File: src/rtl/w5100s_spi_slave.sv
// SPI responder for W5100S 32-bit register frames (control, address, data) driving a local
// register bus. Define W5100S_SPISLAVE_STATS_EN to build the frame/error counters.
module w5100s_spi_slave #(
    parameter int unsigned SYNC_STAGES = 2
) (
    input  logic        clk,
    input  logic        rst,
    input  logic        ss_n,
    input  logic        sclk,
    input  logic        mosi,
    output logic        miso,
    output logic        miso_oe,
    output logic [15:0] reg_addr,
    output logic [7:0]  reg_wdata,
    output logic        reg_we,
    output logic        reg_re,
    input  logic [7:0]  reg_rdata,
    output logic        frame_done,
    output logic        frame_err,
    output logic [15:0] frame_cnt,
    output logic [15:0] err_cnt
);

    typedef enum logic [2:0] {StIdle, StControl, StAddress, StData, StTail} state_e;

    logic [SYNC_STAGES-1:0] ss_sync, sclk_sync, mosi_sync;
    logic                   ss_prev, sclk_prev;
    logic                   ss_s, mosi_s;
    logic                   ss_fall, ss_rise, sclk_rise, sclk_fall;

    // Synchronizers run through reset so the pin level is known on release.
    always_ff @(posedge clk) begin
        ss_sync   <= {ss_sync[SYNC_STAGES-2:0], ss_n};
        sclk_sync <= {sclk_sync[SYNC_STAGES-2:0], sclk};
        mosi_sync <= {mosi_sync[SYNC_STAGES-2:0], mosi};
        ss_prev   <= ss_sync[SYNC_STAGES-1];
        sclk_prev <= sclk_sync[SYNC_STAGES-1];
    end

    assign ss_s      = ss_sync[SYNC_STAGES-1];
    assign mosi_s    = mosi_sync[SYNC_STAGES-1];
    assign ss_fall   = ss_prev & ~ss_s;
    assign ss_rise   = ~ss_prev & ss_s;
    assign sclk_rise = ~sclk_prev & sclk_sync[SYNC_STAGES-1];
    assign sclk_fall = sclk_prev & ~sclk_sync[SYNC_STAGES-1];

    state_e      state_q, state_d;
    logic [4:0]  bit_cnt_q, bit_cnt_d;
    logic [14:0] rx_q, rx_d;
    logic [15:0] rx_shift;
    logic [23:0] tx_q, tx_d;
    logic        miso_q, miso_d;
    logic        miso_oe_q;
    logic        is_wr_q, is_wr_d;
    logic [15:0] addr_q, addr_d;
    logic [7:0]  wdata_q, wdata_d;
    logic        we_q, we_d, re_q, re_d, done_q, done_d, err_q, err_d;
    logic        rd_pend_q;
    logic        last_rise;

    assign rx_shift  = {rx_q, mosi_s};
    assign last_rise = sclk_rise && (state_q == StData) && (bit_cnt_q == 5'd31);

    always_comb begin
        state_d   = state_q;
        bit_cnt_d = bit_cnt_q;
        rx_d      = rx_q;
        tx_d      = tx_q;
        miso_d    = miso_q;
        is_wr_d   = is_wr_q;
        addr_d    = addr_q;
        wdata_d   = wdata_q;
        we_d      = 1'b0;
        re_d      = 1'b0;
        done_d    = 1'b0;
        err_d     = 1'b0;

        case (state_q)
            StIdle: begin
                miso_d = 1'b0;
                if (ss_fall) begin
                    state_d   = StControl;
                    bit_cnt_d = '0;
                    // 0x000102 with its MSB already on miso
                    tx_d      = 24'h000204;
                end else if (!ss_s) begin
                    state_d = StTail;
                end
            end
            StControl, StAddress, StData: begin
                if (sclk_fall) begin
                    miso_d = tx_q[23];
                    tx_d   = {tx_q[22:0], 1'b0};
                end
                if (sclk_rise) begin
                    rx_d      = rx_shift[14:0];
                    bit_cnt_d = bit_cnt_q + 5'd1;
                end
                if (ss_rise && !last_rise) begin
                    err_d   = 1'b1;
                    state_d = StIdle;
                    miso_d  = 1'b0;
                end else if (sclk_rise) begin
                    if (state_q == StControl && bit_cnt_q == 5'd7) begin
                        if (rx_shift[7:0] == 8'hF0 || rx_shift[7:0] == 8'h0F) begin
                            is_wr_d = (rx_shift[7:0] == 8'hF0);
                            state_d = StAddress;
                        end else begin
                            err_d   = 1'b1;
                            state_d = StTail;
                            miso_d  = 1'b0;
                        end
                    end else if (state_q == StAddress && bit_cnt_q == 5'd23) begin
                        addr_d  = rx_shift;
                        state_d = StData;
                        if (is_wr_q) tx_d = {8'h03, 16'h0000};
                        else         re_d = 1'b1;
                    end else if (last_rise) begin
                        if (is_wr_q) begin
                            wdata_d = rx_shift[7:0];
                            we_d    = 1'b1;
                        end
                        done_d  = 1'b1;
                        state_d = ss_rise ? StIdle : StTail;
                        miso_d  = 1'b0;
                    end
                end
            end
            StTail: begin
                miso_d = 1'b0;
                if (ss_rise) state_d = StIdle;
            end
            default: state_d = StIdle;
        endcase

        // Read data arrives one cycle after the reg_re pulse
        if (rd_pend_q) tx_d[23:16] = reg_rdata;
    end

    always_ff @(posedge clk) begin
        if (rst) begin
            state_q   <= StIdle;
            bit_cnt_q <= '0;
            rx_q      <= '0;
            tx_q      <= '0;
            miso_q    <= 1'b0;
            miso_oe_q <= 1'b0;
            is_wr_q   <= 1'b0;
            addr_q    <= '0;
            wdata_q   <= '0;
            we_q      <= 1'b0;
            re_q      <= 1'b0;
            done_q    <= 1'b0;
            err_q     <= 1'b0;
            rd_pend_q <= 1'b0;
        end else begin
            state_q   <= state_d;
            bit_cnt_q <= bit_cnt_d;
            rx_q      <= rx_d;
            tx_q      <= tx_d;
            miso_q    <= miso_d;
            miso_oe_q <= ~ss_s;
            is_wr_q   <= is_wr_d;
            addr_q    <= addr_d;
            wdata_q   <= wdata_d;
            we_q      <= we_d;
            re_q      <= re_d;
            done_q    <= done_d;
            err_q     <= err_d;
            rd_pend_q <= re_q;
        end
    end

`ifdef W5100S_SPISLAVE_STATS_EN
    logic [15:0] frame_cnt_q, err_cnt_q;

    always_ff @(posedge clk) begin
        if (rst) begin
            frame_cnt_q <= '0;
            err_cnt_q   <= '0;
        end else begin
            if (done_q && frame_cnt_q != 16'hFFFF) frame_cnt_q <= frame_cnt_q + 16'd1;
            if (err_q && err_cnt_q != 16'hFFFF)    err_cnt_q   <= err_cnt_q + 16'd1;
        end
    end

    assign frame_cnt = frame_cnt_q;
    assign err_cnt   = err_cnt_q;
`else
    assign frame_cnt = '0;
    assign err_cnt   = '0;
`endif

    assign miso       = miso_q;
    assign miso_oe    = miso_oe_q;
    assign reg_addr   = addr_q;
    assign reg_wdata  = wdata_q;
    assign reg_we     = we_q;
    assign reg_re     = re_q;
    assign frame_done = done_q;
    assign frame_err  = err_q;

endmodule

File: config.mk
export PLATFORM = ihp-sg13g2
export DESIGN_NAME = w5100s_spi_slave
export DESIGN_NICKNAME = d
export VERILOG_FILES = /design/src/rtl/w5100s_spi_slave.sv
export SDC_FILE = /design/constraint.sdc
export NUM_CORES = 1
export LEC_CHECK = 0
export BUFFER_PORTS_ARGS = -buffer_cell sg13g2_buf_2
export CORE_ASPECT_RATIO = 0.5
export CORE_UTILIZATION = 60
export DETAILED_ROUTE_END_ITERATION = 16
export GPL_TIMING_DRIVEN = 0
export PLACE_DENSITY = 0.92
export SLEW_MARGIN = 5
export SYNTH_ARGS = -nofsm -noshare
export SYNTH_HDL_FRONTEND = slang
export SYNTH_SLANG_ARGS = --single-unit
File: constraint.sdc
create_clock -name clk -period 3.8 [get_ports clk]
set_input_delay 0.57 -clock clk [delete_from_list [all_inputs] [get_ports clk]]
set_output_delay 0.57 -clock clk [all_outputs]
set_load 0.01 [all_outputs]
* Word level (Yosys, flattened, before mapping) *
Cells that the tools add are included.

operators by class
  order comparisons = 0
  add/sub/neg operators = 1
  shift-type cells = 0
  div/mod/pow operators = 0
  mux-type cells = 38
  eq/ne operators = 16
  bitwise logic cells = 14
  $mul = 0
  reductions and logical operators = 25

operators by type and width
  kind                 count
  $mux 24              7
  $pmux 24 s2          1
  $mux 3               10
  $mux 1               14
  $reduce_or 6->1      2
  $eq 5x5->1 const B   2
  $mux 5               2
  $not 1->1            10
  $pmux 5 s2           1
  $reduce_and 5->1     2
  $ne 3x3->1 const B   3
  $pmux 3 s3           1
  $eq 8x4->1 const B   1
  $eq 8x8->1 const B   1
  $mux 8               1
  $reduce_and 7->1     1
  $reduce_or 7->1      1
  $eq 3x2->1 const B   2
  $ne 2x2->1 const B   3
  $reduce_and 2->1     3
  $add 5x1->5 const B  1
  $eq 5x3->1 const B   1
  $logic_and 1x1->1    5
  $ne 5x5->1 const B   1
  13 further kinds     18

storage, ports and cells
  bits in latches = 0
  ROM bits = 0
  memory bits (writable) = 0
  register bits = 87
  memories = 0
  logic and storage cells = 114
  output and inout port bits = 62

* Longest topological paths before layout *
  word-level depth = 10
  gate-level depth with buffers = 8

* Least setup slack after synthesis *
OpenSTA, ideal clock, no wires.

  path type = register to register
  start = register bit_cnt_q[0]
  end = register is_wr_q
  path slack = 2502 ps
  required time = 3678 ps
  period minus slack after synthesis = 1298 ps
  path buffers = 0
  stages on the path, launching flop included = 7
  setup time = 122 ps
  arrival = 1176 ps
  path through = dfrbpq_1 > nand4_1 > nor4_2 > nor2_2 > nor3_1 > mux2_1 > nor2_1

on the way
  cells in the longest elaborated chain, start to end = 6
  elaborated cells between the ends (all ways) = 8

RTL lines
  item                          line  text
  from (decl)                   48    logic [4:0] bit_cnt_q, bit_cnt_d;
  from (signal assigned)        158   bit_cnt_q <= bit_cnt_d;
  $eq 5x5->1                    62    assign last_rise = sclk_rise && (state_q == StData) && (bit_cnt_q == 5'd31);
  $logic_and 1x1->1             62
  $logic_not 1->1               99    if (ss_rise && !last_rise) begin
  $logic_and 1x1->1             99
  $not 1->1 (no line)           -
  $reduce_and 5->1 (no line) *  -
  to (signal assigned)          163   is_wr_q <= is_wr_d;
  to (decl)                     54    logic is_wr_q, is_wr_d;

Mark *: on every way between the ends. The rest lies on a longest branch, timed or not.
A chain may end at the register's enable or synchronous reset.

* Worst setup path after layout *
  start = register bit_cnt_q[0]
  end = register tx_q[12]

on the way
  cells in the longest elaborated chain, start to end = 7
  elaborated cells between the ends (all ways) = 13

RTL lines
  item                  line  text
  $eq 5x5->1            113   end else if (state_q == StAddress && bit_cnt_q == 5'd23) begin
  $logic_and 1x1->1     113
  $mux 24               113
  $mux 24               104   if (state_q == StControl && bit_cnt_q == 5'd7) begin
  $mux 24               103   end else if (sclk_rise) begin
  $mux 24 *             99
  $pmux 24 s2 *         78    case (state_q)
  to (signal assigned)  160   tx_q <= tx_d;
  to (decl)             51    logic [23:0] tx_q, tx_d;

Marked as above.

==> flow_metrics.env <==
export IMPL_status="finished with violations"
export IMPL_violations="max-fanout violations"
export IMPL_ir_worst_vdd_v=0.0107
export IMPL_gr_total_overflow=0
export IMPL_ys_flop_type="dfrbpq_1"
export IMPL_worst_setup_path_end_kind="flop"
export IMPL_synthMuxAreaShare_pct=2.42
export IMPL_via_count=3612
export IMPL_cts_htree_levels=4
export IMPL_synthSimpleGateAreaFrac_pct=21.2
export IMPL_io_buffers=42
export IMPL_worstPathRequired_ns=3.97
export IMPL_grt_pass1_wl_um=23200
export IMPL_die_w_um=193
export IMPL_ios=75
export IMPL_initial_core_util_pct=63.0
export IMPL_path_buf_inv=2
export IMPL_netlist_instances=463
export IMPL_synth_compound_area_share_pct=12.0
export IMPL_dp_hpwl_um=10700
export IMPL_ant_nets=0
export IMPL_drv_fanout=1
export IMPL_skew_ns=0.00764
export IMPL_slowest_stage="nand4_1"
export IMPL_hold_viol_final=0
export IMPL_ys_ff_latch=87
export IMPL_critical_path_top_delay_family="simple AND/OR/NAND/NOR gates"
export IMPL_cp_arrival_ns=1.93
export IMPL_yosysTopAreaCell="dfrbpq_1"
export IMPL_synthToLayoutAreaGrowth_pct=28.8
export IMPL_worst_pin_slew_ns=0.426
export IMPL_ctsHoldBuffers=0
export IMPL_clock_latency_ns=0.30
export IMPL_cts_buffers=17
export IMPL_first_pass_iters=4
export IMPL_synth_xor_area_share_pct=0
export IMPL_grt_max_degree=17
export IMPL_yosys_warnings=1
export IMPL_core_um2=11900
export IMPL_root_buffer="buf_8"
export IMPL_cts_max_path_buffers=2
export IMPL_fin_tns_setup_ns=0
export IMPL_cts_setup_buffers=0
export IMPL_clk_pin_slew_ns=0.03
export IMPL_timing_final_crit_period_ns=1.76
export IMPL_max_freq_ghz=0.569
export IMPL_place_gp_congestion=0.536
export IMPL_antenna_found_initial=0
export IMPL_max_stage_delay_ns=0.37
export IMPL_startpoint_type="flop"
export IMPL_synth_top_cell_area_share_pct=56.8
export IMPL_setup_violations=0
export IMPL_nWellTaps=0
export IMPL_synth_distinct_cells=31
export IMPL_power_mw=2.26
export IMPL_cts_tree="built"
export IMPL_crit_fanout=8
export IMPL_hp_class="flop to flop"
export IMPL_synth_comb_area_leader="simple AND/OR/NAND/NOR gates"
export IMPL_syn_area_um2=7500
export IMPL_grt_total_usage_pct=9.36
export IMPL_slew_headroom_pct=83.0
export IMPL_wirelength_um=14500
export IMPL_pwr_density_cell_nw_per_um2=234
export IMPL_grt_pass1_vias=3744
export IMPL_rsz0062_at_grt="no"
export IMPL_drt_iter0_drc=309
export IMPL_fin_nets=672
export IMPL_yosysMostFrequentCell="nand2_1"
export IMPL_cap_violations=0
export IMPL_synthTopCellsByCount="nand2_1, dfrbpq_1, a21oi_1, buf_1"
export IMPL_crit_type="flop to flop"
export IMPL_drc=0
export IMPL_p_leak_nw=205
export IMPL_ctsResizeCount=0
export IMPL_num_rows=20
export IMPL_nFillCells=452
export IMPL_synthTopCellsByArea="dfrbpq_1, nand2_1, a21oi_1, buf_1, o21ai_1"
export IMPL_post_drt_via_cell_ratio=5.42
export IMPL_clkSinkCount=87
export IMPL_path_cells="nand3_1, nor3_2, nand4_1, a21o_1, nand2b_2, buf_8, buf_1, o21ai_1"
export IMPL_drive_above_1_share_pct=11.0
export IMPL_wl_per_cell_um=21.8
export IMPL_min_period_over_period_pct=46.2
export IMPL_n_antenna_cell=0
export IMPL_ys_seq_area_share_pct=56.8
export IMPL_syn_avg_cell_area_um2=16.2
export IMPL_drv_slew=0
export IMPL_die_h_um=114
export IMPL_dieArea_um2=22000
[where the power goes]
| part | internal (mW) | switching [mW] |
|---|---|---|
| Clock | 0.636 | 0.286 |
| Combinational | 0.0283 | 0.0573 |
| Sequential | 1.25 | 0.00546 |
| Total | 1.91 | 0.349 |
[layout make-up]
| cell class | instances | area [µm²] | area share [%] |
|---|---|---|---|
| Buffer | 53 | 410 | 4.25 |
| Clock buffer | 17 | 749 | 7.76 |
| Clock inverter | 9 | 49.0 | 0.507 |
| Inverter | 25 | 136 | 1.41 |
| Multi-Input combinational cell | 296 | 2680 | 27.7 |
| Sequential cell | 87 | 4260 | 44.1 |
| Tie cell | 119 | 864 | 8.94 |
| Timing Repair Buffer | 60 | 512 | 5.30 |
[per-layer routing]
metal / wire length, µm / global-route usage (%)
Metal2: 7280 / 23.3
Metal3: 6550 / 15.1
Metal4: 653 / 0.0844
Metal5: 25 / 0
[cell families (layout without fill, tap and decap cells)]
family | after synthesis | after routing
simple gates | 192 | 192
compound gates | 94 | 94
flops | 87 | 87
buf+inv | 78 | 164
mux | 10 | 10
other cells | 2 | 119
[path summary, 6_finish.rpt]
path / start / to / slack, ns / cells past startpoint
setup / recovery: bit_cnt_q[0]$_SDFFE_PP0P_ / tx_q[12]$_SDFFE_PP0P_ / 2.04 / 8
hold / removal: mosi_sync[0]$_DFF_P_ / mosi_sync[1]$_DFF_P_ / 0.19 / 0
setup reg to reg: bit_cnt_q[0]$_SDFFE_PP0P_ / tx_q[12]$_SDFFE_PP0P_ / 2.04 / 8
hold reg to reg: mosi_sync[0]$_DFF_P_ / mosi_sync[1]$_DFF_P_ / 0.19 / 0
[sequential cells by signal (all words and copies together), names as in the netlist, 2 cells and up]
register / count
tx_q: 24
reg_addr: 16
rx_q: 15
reg_wdata: 8
bit_cnt_q: 5
state_q: 3
mosi_sync: 2
sclk_sync: 2
ss_sync: 2
[cell usage in the layout (no fill, tap or decap), types with 16 or more instances in the layout]
cell / synthesis / final
buf_2: 5 / 47
buf_1: 47 / 65
dfrbpq_1: 87 / 87
o21ai_1: 25 / 25
inv_1: 25 / 34
nor2_1: 20 / 20
buf_16: 0 / 16
tielo: 1 / 32
a21oi_1: 50 / 50
tiehi: 1 / 87
nand2_1: 108 / 108
[per-stage QoR]
step           hold WS [ns]  std cells  util [%]  area [µm²]  setup WS [ns]
2_1_floorplan         0.184        580         -        8350           2.50
3_3_place_gp          0.184        622      73.3        8730           2.25
3_5_place_dp          0.185        640      74.4        8860           2.07
4_1_cts               0.194        666      81.1        9660           2.06
5_1_grt               0.198        666      81.1        9660           1.93
6_report              0.192        666      81.1        9660           2.04
(Power assumes the default switching activity.)
